### src/rtl/counter.sv
// Saturating up/down event counter.
// Async up/down edges are synchronised, edge-detected and counted once.
module counter #(
  parameter int BW      = 7,
  parameter int MAX_VAL = 99
) (
  input  logic          clk_i,
  input  logic          rst_i,
  input  logic          up_i,
  input  logic          down_i,
  output logic [BW-1:0] counter_val_o
);

  localparam logic [BW-1:0] TOP = BW'(MAX_VAL);

  // bit 0 tracks up_i, bit 1 tracks down_i
  logic [1:0] s1;
  logic [1:0] s2;
  logic [1:0] hist;
  logic [1:0] armed;
  logic       live;
  logic [1:0] ev;

  // live marks s1 as holding a real post-reset sample;
  // armed needs such a low sample, so a level high at release is ignored
  always_ff @(posedge clk_i) begin
    if (rst_i) begin
      s1    <= '0;
      s2    <= '0;
      armed <= '0;
      live  <= 1'b0;
    end else begin
      s1    <= {down_i, up_i};
      s2    <= s1;
      armed <= armed | ({2{live}} & ~s1);
      live  <= 1'b1;
    end
    hist <= s2;
  end

  assign ev = s2 & ~hist & armed;

  always_ff @(posedge clk_i) begin
    if (rst_i) begin
      counter_val_o <= '0;
    end else begin
      unique case (ev)
        2'b01: begin
          if (counter_val_o < TOP)
            counter_val_o <= counter_val_o + 1'b1;
        end
        2'b10: begin
          if (counter_val_o != '0)
            counter_val_o <= counter_val_o - 1'b1;
        end
        default: ;
      endcase
    end
  end

endmodule

### config.mk
export PLATFORM = ihp-sg13g2
export DESIGN_NAME = counter
export DESIGN_NICKNAME = d
export VERILOG_FILES = /design/src/rtl/counter.sv
export SDC_FILE = /design/constraint.sdc
export NUM_CORES = 1
export LEC_CHECK = 0
export ABC_AREA = 1
export BUFFER_PORTS_ARGS = -buffer_cell sg13g2_buf_2
export CORE_MARGIN = 22
export CORE_UTILIZATION = 35
export DETAILED_ROUTE_END_ITERATION = 10
export GPL_TIMING_DRIVEN = 0
export SYNTH_ARGS = -nofsm -noshare
export SYNTH_HDL_FRONTEND = slang
export SYNTH_SLANG_ARGS = --single-unit
### constraint.sdc
create_clock -name clk_i -period 1.4 [get_ports clk_i]
set_clock_uncertainty 0.15 [all_clocks]
set_input_delay 0.21 -clock clk_i [delete_from_list [all_inputs] [get_ports clk_i]]
set_output_delay 0.21 -clock clk_i [all_outputs]
set_load 0.05 [all_outputs]
### ihp-sg13g2_excerpts/config.mk
# Excerpt of ihp-sg13g2/config.mk
# A value set with ?= is a default, which the design's own settings replace.
export DONT_USE_CELLS += \
sg13g2_lgcp_1 \
sg13g2_sighold \
sg13g2_slgcp_1 \
sg13g2_dfrbp_2
export MIN_ROUTING_LAYER    ?= Metal2
export MAX_ROUTING_LAYER    ?= Metal5
### ihp-sg13g2_excerpts/tech.lef
# Excerpt of ihp-sg13g2/lef/sg13g2_tech.lef
LAYER Metal1
  TYPE ROUTING ;
  DIRECTION HORIZONTAL ;
  PITCH 0.42 ;
  WIDTH 0.16 ;
END Metal1
LAYER Metal2
  TYPE ROUTING ;
  DIRECTION VERTICAL ;
  PITCH 0.48 ;
  WIDTH 0.20 ;
END Metal2
LAYER Metal3
  TYPE ROUTING ;
  DIRECTION HORIZONTAL ;
  PITCH 0.42 ;
  WIDTH 0.20 ;
END Metal3
LAYER Metal4
  TYPE ROUTING ;
  DIRECTION VERTICAL ;
  PITCH 0.48 ;
  WIDTH 0.20 ;
END Metal4
LAYER Metal5
  TYPE ROUTING ;
  DIRECTION HORIZONTAL ;
  PITCH 0.42 ;
  WIDTH 0.20 ;
END Metal5
# Excerpt of ihp-sg13g2/lef/sg13g2_stdcell.lef
SITE CoreSite
  CLASS CORE ;
  SIZE 0.48 BY 3.78 ;
END CoreSite
### ihp-sg13g2_excerpts/setRC.tcl
# Excerpt of ihp-sg13g2/setRC.tcl
# Resistance in kohm and capacitance in pF, per um of wire. Final timing uses extracted values instead.
set_layer_rc -layer Metal2 -resistance 2.53519E-03 -capacitance 1.69121E-04
set_layer_rc -layer Metal3 -resistance 1.54329E-03 -capacitance 1.82832E-04
set_layer_rc -layer Metal4 -resistance 6.31424E-04 -capacitance 1.66454E-04
set_layer_rc -layer Metal5 -resistance 6.84051E-04 -capacitance 8.57431E-05
set_wire_rc -signal -resistance 2.07259E-03 -capacitance 1.73072E-04
set_wire_rc -clock -resistance 2.48603E-03 -capacitance 1.44812E-04
### ihp-sg13g2_excerpts/cells.lib
/* Parts of the Liberty data used for synthesis and timing (excerpt, values as in the source). It
   holds, for a selection of cell families, the type with the most instances after synthesis (run
   1). Some cells of the worst setup path after layout (run 1) are included. Some of that path's
   arcs have their delay table, with only the index points near the path's slews and loads.
   Everything else is left out. */
/* ihp-sg13g2/lib/sg13g2_stdcell_typ_1p20V_25C.lib */
library (sg13g2_stdcell_typ_1p20V_25C) {
  delay_model : table_lookup;
  capacitive_load_unit (1,pf);
  leakage_power_unit : "1pW";
  time_unit : "1ns";
  voltage_unit : "1V";
  nom_temperature : 25;
  nom_voltage : 1.2;
  operating_conditions (sg13g2_stdcell_typ_1p20V_25C) {
    process : 1;
    temperature : 25;
    voltage : 1.2;
  }
  lu_table_template (TIMING_DELAY_7x7ds1) {
    variable_1 : input_net_transition;
    variable_2 : total_output_net_capacitance;
  }
  cell (sg13g2_a21oi_1) {
    area : 9.072;
    cell_leakage_power : 114.477;
    pin (Y) {
      direction : "output";
      function : "!((A1*A2)+B1)";
    }
    pin (A1) {
      direction : "input";
      capacitance : 0.00301392;
      rise_capacitance : 0.00298592;
      fall_capacitance : 0.00304192;
    }
    pin (A2) {
      direction : "input";
      capacitance : 0.00304949;
      rise_capacitance : 0.00309582;
      fall_capacitance : 0.00300316;
    }
    pin (B1) {
      direction : "input";
      capacitance : 0.00287829;
      rise_capacitance : 0.0029488;
      fall_capacitance : 0.00280779;
    }
  }
  cell (sg13g2_buf_16) {
    area : 45.36;
    pin (X) {
      direction : "output";
      function : "A";
      timing () {
        related_pin : "A";
        timing_sense : positive_unate;
        timing_type : combinational;
        cell_fall (TIMING_DELAY_7x7ds1) {
          index_1 ("0.0186, 0.0966, 0.174");
          index_2 ("0.001, 0.3744");
          values ( \
            "0.0631229, 0.12956", \
            "0.100157, 0.167888", \
            "0.124746, 0.194519" \
          );
        }
      }
    }
    pin (A) {
      direction : "input";
      capacitance : 0.0170499;
      rise_capacitance : 0.0173358;
      fall_capacitance : 0.016764;
    }
  }
  cell (sg13g2_dfrbpq_1) {
    area : 48.9888;
    cell_leakage_power : 510.516;
    pin (Q) {
      direction : "output";
      function : "IQ";
      timing () {
        related_pin : "CLK";
        timing_sense : non_unate;
        timing_type : rising_edge;
        cell_fall (TIMING_DELAY_7x7ds1) {
          index_1 ("0.0186, 0.0966");
          index_2 ("0.001, 0.0234");
          values ( \
            "0.154285, 0.209118", \
            "0.191894, 0.246853" \
          );
        }
      }
    }
    pin (CLK) {
      direction : "input";
      capacitance : 0.00276968;
      rise_capacitance : 0.00296935;
      fall_capacitance : 0.00253673;
    }
    pin (D) {
      direction : "input";
      capacitance : 0.00141962;
      rise_capacitance : 0.00140953;
      fall_capacitance : 0.00142972;
    }
    pin (RESET_B) {
      direction : "input";
      capacitance : 0.00508666;
      rise_capacitance : 0.00509659;
      fall_capacitance : 0.00507838;
    }
    ff (IQ,IQN) {
      clear : "RESET_B'";
      clocked_on : "CLK";
      next_state : "D";
    }
  }
  cell (sg13g2_inv_1) {
    area : 5.4432;
    cell_leakage_power : 63.0032;
    pin (Y) {
      direction : "output";
      function : "!(A)";
      timing () {
        related_pin : "A";
        timing_sense : negative_unate;
        timing_type : combinational;
        cell_fall (TIMING_DELAY_7x7ds1) {
          index_1 ("0.0186, 0.0966");
          index_2 ("0.001, 0.0234, 0.039");
          values ( \
            "0.0198838, 0.0721482, 0.106608", \
            "0.0396842, 0.11785, 0.155482" \
          );
        }
      }
    }
    pin (A) {
      direction : "input";
      capacitance : 0.00286745;
      rise_capacitance : 0.0029192;
      fall_capacitance : 0.00281571;
    }
  }
  cell (sg13g2_nand2_1) {
    area : 7.2576;
    cell_leakage_power : 81.2456;
    pin (Y) {
      direction : "output";
      function : "!(A*B)";
      timing () {
        related_pin : "A";
        timing_sense : negative_unate;
        timing_type : combinational;
        cell_fall (TIMING_DELAY_7x7ds1) {
          index_1 ("0.0186, 0.0966");
          index_2 ("0.001, 0.0234");
          values ( \
            "0.0301493, 0.124142", \
            "0.0529312, 0.165599" \
          );
        }
      }
    }
    pin (A) {
      direction : "input";
      capacitance : 0.00288593;
      rise_capacitance : 0.00292764;
      fall_capacitance : 0.00284422;
    }
    pin (B) {
      direction : "input";
      capacitance : 0.00297812;
      rise_capacitance : 0.00309603;
      fall_capacitance : 0.0028602;
    }
  }
  cell (sg13g2_nor2b_2) {
    area : 12.7008;
    pin (Y) {
      direction : "output";
      function : "!(A+!B_N)";
      timing () {
        related_pin : "A";
        timing_sense : negative_unate;
        timing_type : combinational;
        cell_rise (TIMING_DELAY_7x7ds1) {
          index_1 ("0.0186, 0.0966");
          index_2 ("0.001, 0.0468, 0.078");
          values ( \
            "0.0307219, 0.166918, 0.257092", \
            "0.0513053, 0.202243, 0.292557" \
          );
        }
      }
    }
    pin (A) {
      direction : "input";
      capacitance : 0.00567165;
      rise_capacitance : 0.00582798;
      fall_capacitance : 0.00551533;
    }
    pin (B_N) {
      direction : "input";
      capacitance : 0.00268047;
      rise_capacitance : 0.00272502;
      fall_capacitance : 0.00263592;
    }
  }
}
Cells and area after synthesis (run 1), for the excerpt's cell types
- cells by type (cell type ; count ; area (um2)):
    dfrbpq_1 ; 16 ; 783.8
    nand2_1 ; 11 ; 79.8
    inv_1 ; 10 ; 54.4
    a21oi_1 ; 9 ; 81.6
    nor2b_2 ; 2 ; 25.4
    other types (16) ; 52 ; 522.5
    all cells ; 100 ; 1547.7

Slew, load and delay along the final worst setup path (run 1)
Loads are pin plus wire capacitance. Wire resistance can move a delay away from a plain table lookup.
- kind: register to register
- launch clock arrival: 0.1804 ns
- arc by arc (cell type ; timing arc ; edge in and out ; input wire delay (ns) ; slew at the input (ns) ; load (pF) ; arc delay (ns) ; arrival at the output (ns)):
    dfrbpq_1 ; CLK -> Q ; rise -> fall ; 0.0000 ; 0.0454 ; 0.0064 ; 0.1804 ; 0.3608
    inv_2 ; A -> Y ; fall -> rise ; 0.0001 ; 0.0289 ; 0.0039 ; 0.0244 ; 0.3852
    nor2b_2 ; B_N -> Y ; rise -> rise ; 0.0000 ; 0.0173 ; 0.0119 ; 0.1102 ; 0.4954
    nand2_2 ; A -> Y ; rise -> fall ; 0.0001 ; 0.0665 ; 0.0154 ; 0.0760 ; 0.5716
    buf_8 ; A -> X ; fall -> fall ; 0.0002 ; 0.0626 ; 0.0625 ; 0.1055 ; 0.6773
    buf_16 ; A -> X ; fall -> fall ; 0.0002 ; 0.0386 ; 0.0258 ; 0.0770 ; 0.7546
    nand2_2 ; A -> Y ; fall -> rise ; 0.0005 ; 0.0214 ; 0.0105 ; 0.0350 ; 0.7900
    inv_1 ; A -> Y ; rise -> fall ; 0.0001 ; 0.0373 ; 0.0046 ; 0.0340 ; 0.8242
    o21ai_1 ; A1 -> Y ; fall -> rise ; 0.0001 ; 0.0234 ; 0.0098 ; 0.1300 ; 0.9542
    nand3_1 ; A -> Y ; rise -> fall ; 0.0001 ; 0.1318 ; 0.0085 ; 0.1293 ; 1.0836
    nand2_1 ; A -> Y ; fall -> rise ; 0.0000 ; 0.1060 ; 0.0046 ; 0.0592 ; 1.1428
    nand2_1 ; A -> Y ; rise -> fall ; 0.0000 ; 0.0450 ; 0.0090 ; 0.0735 ; 1.2164
    nor2b_2 ; B_N -> Y ; fall -> fall ; 0.0001 ; 0.0706 ; 0.0096 ; 0.1060 ; 1.3225
    nor2b_2 ; A -> Y ; fall -> rise ; 0.0001 ; 0.0331 ; 0.0038 ; 0.0429 ; 1.3655
- data arrival time: 1.3656 ns
- data required time: 1.3217 ns
- setup slack: -0.0439 ns

==> key figures, run 1 <==
Power and ir drop
  – Power Dens Cells: 432 nW/um2
  – Switching portion of total power: between 10% and 20%
  – Maximum VDD drop: roughly 0.0037 V
  – Sequential cell fraction of total power: 70.7%
  – Clock network fraction of total power: between 10% and 20%
  – Overall Power: 916 uW
  – Internal power contribution: approximately 750 uW
  – P_sw: approximately 170 uW
  – Static power due to leakage: about 140 nW
  – Logic gate share of total power: under 10%

Routing
  – Sum of Metal3 wire segment lengths after detailed routing: 1020 um
  – Mean routed wirelength per cell: roughly 18 um
  – Final Routed Wirelength: between 2000 and 3000 um
  – DRC violation total after the first TritonRoute iteration: 58
  – Total routed wire length on the Metal2 layer: approximately 1800 um
  – Vias: ~800
  – Vias per inst: 5.03
  – TritonRoute pass-1 iters: 4
  – Top layer used by detailed routing: Metal5
  – Total Metal4 wirelength after detailed routing: between 90 and 100 um
  – Antenna violation net count after detailed routing: 0
  – Drt drc: 0

Clock network
  – Clock transition time at the flip-flop clock pins of the worst setup and hold paths: around 0.05 ns
  – Root Driver: sg13g2_buf_2
  – H-tree levels: 2
  – Clock tree from TritonCTS: done
  – Number of buffers between clock root and the deepest sink: 2
  – Number of clock sinks: 16
  – Number of clock buffers inserted by TritonCTS: 5
  – Number of hold-repair buffers added at the cts stage: 0
  – Clock latency reported for the late side of the worst-skew pair: approximately 0.19 ns

Floorplanning
  – Num ports: 11
  – Effective utilization at floorplan: between 30% and 40%
  – Horizontal extent of the die: 110 um
  – Tap Cells: 0
  – Total number of placement rows: 17
  – Die Span Y: around 110 um
  – Core footprint: around 4300 um2
  – Die ar.: roughly 12000 um2

Logic synthesis
  – Per-instance average area after synthesis: roughly 15 um2
  – Yosys reg bits: 16
  – Post-Synthesis Cells: 100
  – Commonest register cell after synthesis: sg13g2_dfrbpq_1
  – Area of the mapped netlist: around 1500 um2
  – Synth Warn #: 1
  – Fraction of the yosys area taken by sequential cells: between 50 and 60%
  – Library cells used by synthesis: 21

Timing
  – Final critical-path required period: about 1.4 ns
  – Post-route worst setup slack: -0.0439 ns
  – Part of the cycle the worst path needs: 103%
  – Worst slew pin tran: between 0.15 and 0.2 ns
  – Max-Slew Margin vs Limit: approximately 93%
  – Count of final hold-check violations: 0
  – Pins over their fanout limit: 0
  – Final count of negative-setup-slack endpoints: 3
  – Max Freq: between 600 and 700 MHz
  – Final Max Slew Viols: 0
  – Unrepaired setup endpoints after global routing: true

Critical path
  – Critical path's largest stage delay: 0.18 ns
  – Largest fanout of any net on the critical path: 5
  – Most used cell along the critical path: sg13g2_nor2b_2
  – Total buffers and inverters traversed by the critical path: 4
  – Worst-path cell chain: inv_2, nor2b_2, nand2_2, buf_8, buf_16, nand2_2, inv_1, o21ai_1, nand3_1, nand2_1, nand2_1, nor2b_2, nor2b_2
  – WP data required: roughly 1.3 ns
  – Highest-delay cell along the critical path: sg13g2_dfrbpq_1
  – Critical path's top delay family: simple AND/OR/NAND/NOR gates
  – Worst Path Class, Setup: register to register
  – Crit path DAT: about 1.4 ns
  – Kind of launch point of the worst setup path: register
  – Kind of capture point of the worst setup path: register

Finish
  – Filler Cell Count: approximately 250
  – Count of antenna diodes in the layout: 0
  – Number of standard cells in the final layout excluding fillers: between 150 and 200
  – Final non-filler cell area: about 2100 um2
  – Net total in the final layout: about 170
  – Area overhead of the layout relative to synthesis: 37.2%
  – Proportion of layout cells with a drive suffix above 1: approximately 25%

Placed design
  – Total placed instance area: roughly 1800 um2
  – Weighted congestion reported at the end of routability-driven placement: 0.476
  – Post-Place Cells: approximately 130
  – Final HPWL from detailed placement: 1890 um
  – Number of port buffers: 9

Global routing
  – Number of antenna violations at the first check in global routing: 0
  – Via count of the first global-routing pass: 784
  – Maximum number of pins on one net before global-route repair: 9
  – Global-route wire length before repair: 4710 um
  – Global route total overflow: 0
  – GRT Util Overall: under 10%

Run status
  – Outcome: finished with violations
  – Failing checks: negative setup slack

Job
  – Max-capacitance violation count: 0

Min path
  – Worst Hold Class: input port to register
[sequential cells by signal, summed over array words and instances, names as in the netlist]
| signal | flops |
|---|---|
| live | 1 |
| hist | 2 |
| armed | 2 |
| s1 | 2 |
| counter_val_o | 7 |
| s2 | 2 |
[power by group through the flow]
stage	Clock, mW	Combinational [mW]	Sequential [mW]
after CTS	0.181	0.0839	0.648
after floorplan	0	0.0420	0.666
after global routing	0.197	0.0990	0.649
after detailed placement	0	0.0696	0.656
final	0.178	0.0903	0.648
after global placement	0	0.0671	0.656
[cell usage after synthesis (2+ instances only)]
library cell / instances / area share [%]
sg13g2_nor2_1: 7 / 3.3
sg13g2_xnor2_1: 7 / 6.6
sg13g2_nand2_2: 4 / 2.8
sg13g2_dfrbpq_1: 16 / 51
sg13g2_nor2b_2: 2 / 1.6
sg13g2_a21oi_1: 9 / 5.3
sg13g2_nor2b_1: 4 / 2.3
sg13g2_o21ai_1: 9 / 5.3
sg13g2_inv_2: 3 / 1.4
sg13g2_nand3_1: 7 / 4.1
sg13g2_inv_1: 10 / 3.5
sg13g2_nor2_2: 3 / 2.1
sg13g2_nand2_1: 11 / 5.2
[what timing repair did]
item,in CTS,in global routing
pin swaps,9,12
endpoints found under the setup margin,7,7
setup buffers,26,5
gates resized for setup,11,7
[metal layers]
metal | global-route usage (%) | vias up
Metal5 | 0 | -
Metal4 | 0 | 2
Metal3 | 4.57 | 28
Metal2 | 10.6 | 337
Metal1 | - | 437
[worst paths after layout]
kind / cells past startpoint / slack [ns] / endpoint / from
max: 13 / -0.04 / counter_val_o[5] / hist[1]
min reg2reg: 0 / 0.07 / hist[0] / s2[0]
min: 2 / 0.02 / s1[1] / down_i
max reg2reg: 13 / -0.04 / counter_val_o[5] / hist[1]
[worst reg2reg max path, stage delays in order, from the launching register on]
cell             delay [ns]
sg13g2_dfrbpq_1        0.18
sg13g2_inv_2           0.02
sg13g2_nor2b_2         0.11
sg13g2_nand2_2         0.08
sg13g2_buf_8           0.11
sg13g2_buf_16          0.08
sg13g2_nand2_2         0.04
sg13g2_inv_1           0.03
sg13g2_o21ai_1         0.13
sg13g2_nand3_1         0.13
sg13g2_nand2_1         0.06
sg13g2_nand2_1         0.07
sg13g2_nor2b_2         0.11
sg13g2_nor2b_2         0.04
[through the flow]
step                      utilization, %  hold WS (ns)  worst slack [ns]  setup TNS, ns
after floorplan                        -        0.0432            0.0448              0
after global placement              40.8        0.0438           -0.0282        -0.0537
after detailed placement            41.2        0.0459            -0.211          -1.20
after CTS                           48.2        0.0182          -0.00829        -0.0122
after global routing                49.9       0.00127            -0.158         -0.697
final                               49.9        0.0225           -0.0439         -0.102
[cell families after synthesis]
| group | synth area share (%) |
|---|---|
| AO/OA/AOI/OAI | 11.5 |
| other | 0.469 |
| flip-flops | 50.6 |
| AND/OR/NAND/NOR | 24.7 |
| buffers and inverters | 6.10 |
| XOR/XNOR | 6.57 |
[layout by cell type (no fill, tap or decap), drive strengths merged]
cell type	count
a21oi	10
buf	46
dfrbpq	16
inv	14
nand2	15
nand2b	1
nand3	7
nand4	1
nor2	10
nor2b	6
nor3	1
nor4	1
o21ai	9
tiehi	16
xnor2	7
[layout make-up]
type	instances	area, um2	area share [%]
Tie cell	16	116	5.47
Multi-Input combinational cell	68	680	32.1
Buffer	1	7.26	0.342
Clock buffer	5	45.4	2.14
Inverter	14	105	4.96
Timing Repair Buffer	40	381	17.9
Sequential cell	16	787	37.1
Power figures use the tool's default switching activity.
==> run 2: changes to the inputs <==
Settings changed: CELL_PAD_IN_SITES_DETAIL_PLACEMENT set to 1, CELL_PAD_IN_SITES_GLOBAL_PLACEMENT set to 1, PLACE_DENSITY_LB_ADDON set to 0.1.
==> run 2 against run 1 <==
Power shrank 1.3%. Die area is the same. Clock power shrank 3%. Via count is 8.2% lower. Utilization decreased by 2.9 points. The flow still finishes with violations (negative setup slack). Fmax up 1.6%. First-iteration DRC count down 52%. Critical path depth is 1 lower. Design area down 5.8%.
==> key figures, run 2 (synthesized netlist as in run 1, its figures left out) <==
Floorplanning
  – Total number of placement rows: 17 (unchanged)
  – Horizontal extent of the die: 110 um (unchanged)
  – Die ar.: 12200 um2 (unchanged)
  – Die Span Y: 110 um (unchanged)
  – Num ports: 11 (unchanged)
  – Core footprint: 4260 um2 (unchanged)
  – Tap Cells: 0 (unchanged)
  – Effective utilization at floorplan: 36.4% (unchanged)

Finish
  – Most frequent cells in the layout: sg13g2_buf_1, sg13g2_tiehi, sg13g2_buf_2
  – Net total in the final layout: 156 (-6.0%)
  – Most frequent standard cell in the layout excluding fill and tap cells: sg13g2_buf_1
  – Count of antenna diodes in the layout: 0 (unchanged)
  – Footprint of the flip-flops and latches: 787 um2 (unchanged)
  – Flip-flop count of the largest register after layout: 7 (unchanged)
  – Final non-filler cell area: 2000 um2 (-5.8%)
  – Register ranked first by flip-flop count: counter_val_o
  – Area overhead of the layout relative to synthesis: 29.2%
  – Proportion of layout cells with a drive suffix above 1: 25.3% (+0.33 points)
  – Area taken by multi-input logic gates: 677 um2 (-0.53%)
  – Filler Cell Count: 325 (+28%)

Routing
  – Drt drc: 0 (unchanged)
  – Total Metal4 wirelength after detailed routing: 55 um (-43%)
  – Vias: 738 (-8.2%)
  – Final Routed Wirelength: 2930 um (+1.1%)
  – DRC violation total after the first TritonRoute iteration: 28 (-52%)
  – TritonRoute pass-1 iters: 2 (-2)
  – Total routed wire length on the Metal2 layer: 1640 um (-7.8%)
  – Sum of Metal3 wire segment lengths after detailed routing: 1240 um (+21%)
  – Antenna violation net count after detailed routing: 0 (unchanged)
  – Vias per inst: 4.92 (-2.1%)
  – Mean routed wirelength per cell: 19.5 um (+7.8%)

Critical path
  – Crit path DAT: 1.33 ns (-0.04 ns)
  – Largest fanout of any net on the critical path: 8 (+3)
  – Kind of launch point of the worst setup path: register
  – WP data required: 1.31 ns (about the same)
  – Worst-case reg-to-reg path depth: 12 (-1)
  – Worst Path Class, Setup: register to register
  – Kind of capture point of the worst setup path: register

Job
  – Max-capacitance violation count: 0 (unchanged)

Placed design
  – Weighted congestion reported at the end of routability-driven placement: 0.493 (+3.7%)
  – Total placed instance area: 1750 um2 (unchanged)
  – Final HPWL from detailed placement: 2140 um (+13%)
  – Number of port buffers: 9 (unchanged)

Timing
  – Worst Hold Margin: 0.0271 ns (+0.00457 ns)
  – Max Freq: 703 MHz (+1.6%)
  – Pins over their fanout limit: 0 (unchanged)
  – Final critical-path required period: 1.42 ns (-0.0222 ns)
  – Final count of negative-setup-slack endpoints: 4 (+1)
  – Unrepaired setup endpoints after global routing: true
  – Post-route worst setup slack: -0.0217 ns (+0.0222 ns)
  – Part of the cycle the worst path needs: 102% (-1.6 points)
  – Worst slew pin tran: 0.222 ns (+0.0489 ns)
  – Final Max Slew Viols: 0 (unchanged)
  – Count of final hold-check violations: 0 (unchanged)
  – Max-Slew Margin vs Limit: 91.2% (-1.9 points)

Global routing
  – Global route total overflow: 0 (unchanged)
  – Global-route wire length before repair: 4640 um (-1.5%)
  – Maximum number of pins on one net before global-route repair: 9 (unchanged)
  – GRT Util Overall: 3.55% (-0.043 points)
  – Via count of the first global-routing pass: 774 (-1.3%)
  – Number of antenna violations at the first check in global routing: 0 (unchanged)

Run status
  – Failing checks: negative setup slack
  – Outcome: finished with violations

Clock network
  – Number of clock sinks: 16 (unchanged)
  – Root Driver: sg13g2_buf_2
  – Clock transition time at the flip-flop clock pins of the worst setup and hold paths: 0.05 ns (about the same)
  – H-tree levels: 2 (unchanged)
  – Number of clock buffers inserted by TritonCTS: 5 (unchanged)
  – Number of hold-repair buffers added at the cts stage: 0 (unchanged)
  – Number of buffers between clock root and the deepest sink: 2 (unchanged)
  – Clock latency reported for the late side of the worst-skew pair: 0.19 ns (about the same)
  – Clock tree from TritonCTS: done

Min path
  – Hold-critical path depth: 2 (unchanged)
  – Worst Hold Class: input port to register

Power and ir drop
  – Static power due to leakage: 133 nW (-7.2%)
  – Power Dens Cells: 452 nW/um2 (+4.8%)
  – Maximum VDD drop: 0.00307 V (-18%)
==> run 2: cell count changes in the layout (fill, tap and decap cells not counted), sizes merged <==
cell / delta
buf: -10
==> run 2: worst paths after layout <==
path | end | start | slack [ns]
max | counter_val_o[4] | armed[1] | -0.02
min | s1[1] | down_i | 0.03
max reg2reg | counter_val_o[4] | armed[1] | -0.02
min reg2reg | hist[1] | s2[1] | 0.07
==> run 2: worst max-delay path: stages, from the launching register on <==
cell and delay [ns]:
sg13g2_dfrbpq_2 0.20, sg13g2_nand2_2 0.05, sg13g2_nor2b_2 0.06, sg13g2_nand2_2 0.07, sg13g2_buf_8 0.10, sg13g2_inv_4 0.04, sg13g2_nand3_1 0.11, sg13g2_nor4_2 0.17
sg13g2_nor2_2 0.08, sg13g2_buf_8 0.09, sg13g2_buf_4 0.07, sg13g2_o21ai_1 0.08, sg13g2_a21oi_1 0.04
==> run 2: timing repair <==
| item | CTS | global route |
|---|---|---|
| hold endpoints to repair | 0 | 0 |
| setup endpoints to repair | 7 | 5 |
| pin swaps | 3 | 5 |
| gates cloned | 0 | 0 |
| gates resized for setup | 8 | 5 |
| setup buffers | 8 | 11 |
==> run 2: metal layers <==
metal	share of wire [%]	global-route usage, %	vias to the layer above
Metal1	-	-	418
Metal2	56	8.97	314
Metal3	42	5.63	6
Metal4	1.9	0	0
Metal5	0	0	-
==> run 2: metrics by stage <==
| step | utilization (%) | worst slack [ns] | power (mW) | TNS [ns] | instances |
|---|---|---|---|---|---|
| floorplan | - | 0.0448 | 0.708 | 0 | 115 |
| global placement | 40.8 | -0.0681 | 0.725 | -0.129 | 124 |
| detailed placement | 41.2 | -0.265 | 0.728 | -1.50 | 126 |
| CTS | 44.5 | 0.00120 | 0.908 | 0 | 139 |
| global route | 47.0 | -0.128 | 0.947 | -0.622 | 150 |
| finish | 47.0 | -0.0217 | 0.904 | -0.0529 | 150 |
==> run 2: final cells by class <==
cell class	instances	area share, %
buffer	1	0.363
clock buffer	5	2.27
timing repair buffer	30	13.8
tie	16	5.81
inverter	14	4.54
multi-input combinational	68	33.8
sequential	16	39.4
==> run 2: power by group <==
part	total [mW]	switching (mW)	internal (mW)
logic	0.0820	0.0505	0.0316
clock network	0.173	0.102	0.0707
registers	0.649	0.0103	0.639
total	0.904	0.163	0.741
==> run 3: changes to the inputs <==
Settings changed: REMOVE_ABC_BUFFERS set to 1.
==> run 3 against run 2 <==
The flow still finishes with violations (negative setup slack). Register-to-register slack got worse by 0.05 ns. Via count rose by 5.8%. Die area did not move. Critical path depth rose by 2. Combinational power rose by 13%. Global-route usage rose by 0.15 points. Routed wire length rose by 3.9%. Clock-buffer cell count did not move.
==> key figures, run 3 (synthesized netlist as in run 1, its figures left out) <==
Finish
  – Most frequent standard cell in the layout excluding fill and tap cells: sg13g2_buf_1
  – Utilization after layout: 49.3% (+2.3 points)
  – Count of antenna diodes in the layout: 0 (unchanged)
  – Final non-filler cell area: 2100 um2 (+4.9%)
  – Filler Cell Count: 308 (-5.2%)
  – Most frequent cells in the layout: sg13g2_buf_1, sg13g2_tiehi, sg13g2_buf_2
  – Proportion of layout cells with a drive suffix above 1: 26.3% (+0.95 points)
  – Footprint of the flip-flops and latches: 787 um2 (unchanged)
  – Net total in the final layout: 162 (+3.8%)
  – Area overhead of the layout relative to synthesis: 35.5%
  – Area taken by multi-input logic gates: 688 um2 (+1.6%)
  – Flip-flop count of the largest register after layout: 7 (unchanged)
  – Register ranked first by flip-flop count: counter_val_o

Routing
  – Total routed wire length on the Metal2 layer: 1740 um (+6.5%)
  – Sum of Metal3 wire segment lengths after detailed routing: 1300 um (+4.7%)
  – TritonRoute pass-1 iters: 4 (+2)
  – Antenna violation net count after detailed routing: 0 (unchanged)
  – Drt drc: 0 (unchanged)
  – Total Metal4 wirelength after detailed routing: 5 um (-91%)
  – Vias per inst: 5.01 (+1.8%)
  – Vias: 781 (+5.8%)
  – Final Routed Wirelength: 3040 um (+3.9%)
  – DRC violation total after the first TritonRoute iteration: 25 (-11%)
  – Mean routed wirelength per cell: 19.5 um (-0.11%)

Power and ir drop
  – Sequential cell fraction of total power: 70.7% (-1.1 points)
  – Maximum VDD drop: 0.00262 V (-15%)
  – Switching portion of total power: 18.6% (+0.59 points)
  – Internal power contribution: 747 uW (+0.84%)
  – Clock network fraction of total power: 19.2% (about the same)
  – Logic gate share of total power: 10.1% (+1.0 points)
  – Overall Power: 918 uW (+1.6%)
  – Power Dens Cells: 438 nW/um2 (-3.2%)
  – Static power due to leakage: 130 nW (-2.1%)
  – P_sw: 171 uW (+4.9%)

Placed design
  – Final HPWL from detailed placement: 2040 um (-4.8%)
  – Weighted congestion reported at the end of routability-driven placement: 0.478 (-3.2%)
  – Total placed instance area: 1750 um2 (+0.10%)
  – Number of port buffers: 10 (+1)

Clock network
  – Root Driver: sg13g2_buf_2
  – Number of clock sinks: 16 (unchanged)
  – H-tree levels: 2 (unchanged)
  – Clock latency reported for the late side of the worst-skew pair: 0.19 ns (about the same)
  – Clock transition time at the flip-flop clock pins of the worst setup and hold paths: 0.06 ns (about the same)
  – Number of clock buffers inserted by TritonCTS: 5 (unchanged)
  – Clock tree from TritonCTS: done
  – Number of buffers between clock root and the deepest sink: 2 (unchanged)

Timing
  – Final critical-path required period: 1.47 ns (+0.0456 ns)
  – Count of final hold-check violations: 0 (unchanged)
  – Post-route worst setup slack: -0.0673 ns (-0.0456 ns)
  – Part of the cycle the worst path needs: 105% (+3.3 points)
  – Final Max Slew Viols: 0 (unchanged)
  – Final count of negative-setup-slack endpoints: 2 (-2)
  – Pins over their fanout limit: 0 (unchanged)
  – Max-Slew Margin vs Limit: 91.2% (about the same)
  – Max Freq: 682 MHz (-3.1%)
  – Worst slew pin tran: 0.221 ns (-0.000745 ns)
  – Unrepaired setup endpoints after global routing: true

Critical path
  – Worst Path Class, Setup: register to register
  – R2r setup slk: -0.07 ns (-0.05 ns)
  – Largest fanout of any net on the critical path: 8 (unchanged)
  – Worst flop-to-flop path startpoint: hist[1]
  – Kind of capture point of the worst setup path: register
  – WP data required: 1.31 ns (about the same)
  – Crit path to: counter_val_o[6]
  – Crit path DAT: 1.38 ns (+0.05 ns)
  – Worst-case reg-to-reg path depth: 14 (+2)
  – Kind of launch point of the worst setup path: register
  – Critical path origin: hist[1]
  – Reg2Reg Capture Point: counter_val_o[6]

Global routing
  – Via count of the first global-routing pass: 829 (+7.1%)
  – Global-route wire length before repair: 4850 um (+4.5%)
  – Maximum number of pins on one net before global-route repair: 9 (unchanged)
  – Number of antenna violations at the first check in global routing: 0 (unchanged)
  – GRT Util Overall: 3.70% (+0.15 points)
  – Global route total overflow: 0 (unchanged)

Floorplanning
  – Die ar.: 12200 um2 (unchanged)
  – Total number of placement rows: 17 (unchanged)
  – Horizontal extent of the die: 110 um (unchanged)
  – Die Span Y: 110 um (unchanged)
  – Core footprint: 4260 um2 (unchanged)
  – Tap Cells: 0 (unchanged)
  – Effective utilization at floorplan: 36.4% (unchanged)
  – Num ports: 11 (unchanged)

Min path
  – Worst Hold Class: input port to register

Run status
  – Outcome: finished with violations
  – Failing checks: negative setup slack

Job
  – Max-capacitance violation count: 0 (unchanged)
[run 3: cell types whose count changed in the layout (fill, tap and decap cells not counted), sizes merged]
cell         change
buf              +4
dlygate4sd3      +2
[run 3: per-stage QoR]
| step | hold slack (ns) | worst slack (ns) | setup TNS [ns] | std cells |
|---|---|---|---|---|
| CTS | 0.0141 | -0.0246 | -0.0456 | 148 |
| global placement | 0.0460 | -0.0716 | -0.107 | 124 |
| finish | 0.0522 | -0.0673 | -0.0702 | 156 |
| global route | 0.0394 | -0.168 | -0.436 | 156 |
| detailed placement | 0.0504 | -0.241 | -1.42 | 126 |
| floorplan | 0.0432 | 0.0453 | 0 | 114 |
[run 3: worst max-delay path: stages, from the launching register on]
cell,delay [ns]
sg13g2_dfrbpq_1,0.18
sg13g2_inv_2,0.02
sg13g2_nor2b_2,0.11
sg13g2_nand2_2,0.08
sg13g2_buf_8,0.11
sg13g2_buf_8,0.08
sg13g2_nand2_2,0.04
sg13g2_nand2_2,0.07
sg13g2_nor2_2,0.08
sg13g2_nand3_1,0.10
sg13g2_nand2_1,0.06
sg13g2_nand3_1,0.10
sg13g2_nand2_1,0.06
sg13g2_nand2_1,0.05
sg13g2_nor2_1,0.06
[run 3: power by group through the flow]
stage / Combinational, mW / Sequential, mW / Clock [mW]
6_report: 0.0925 / 0.649 / 0.176
2_1_floorplan: 0.0403 / 0.666 / 0
3_3_place_gp: 0.0688 / 0.656 / 0
3_5_place_dp: 0.0710 / 0.657 / 0
4_1_cts: 0.0806 / 0.648 / 0.186
5_1_grt: 0.101 / 0.650 / 0.208
[run 3: metal layers]
metal	vias to the layer above	GRT usage, %	part of all wire [%]
Metal1	431	-	-
Metal3	6	6.08	43
Metal5	-	0	0
Metal4	0	0	0.16
Metal2	344	9.09	57
[run 3: cell type report]
cell class	instances	share of cell area, %
Clock buffer	5	2.16
Inverter	14	5.02
Multi-Input combinational cell	68	32.8
Sequential cell	16	37.5
Tie cell	16	5.54
Timing Repair Buffer	37	17.0
[run 3: worst min-delay path by stage]
stage | start | endpoint | slack [ns] | depth (start not counted)
floorplan | s2[0] | hist[0] | 0.04 | 0
global placement | s2[0] | hist[0] | 0.05 | 0
detailed placement | s2[0] | hist[0] | 0.05 | 0
CTS | down_i | s1[1] | 0.01 | 2
global route | rst_i | s2[0] | 0.04 | 2
finish | rst_i | s2[0] | 0.05 | 2
[run 3: what timing repair did]
action | 4_1_cts | 5_1_grt
gates resized for setup | 12 | 7
pin swaps | 11 | 13
hold buffers | 0 | 2
setup buffers | 17 | 8
endpoints found under the hold margin | 0 | 2
endpoints found under the setup margin | 7 | 7
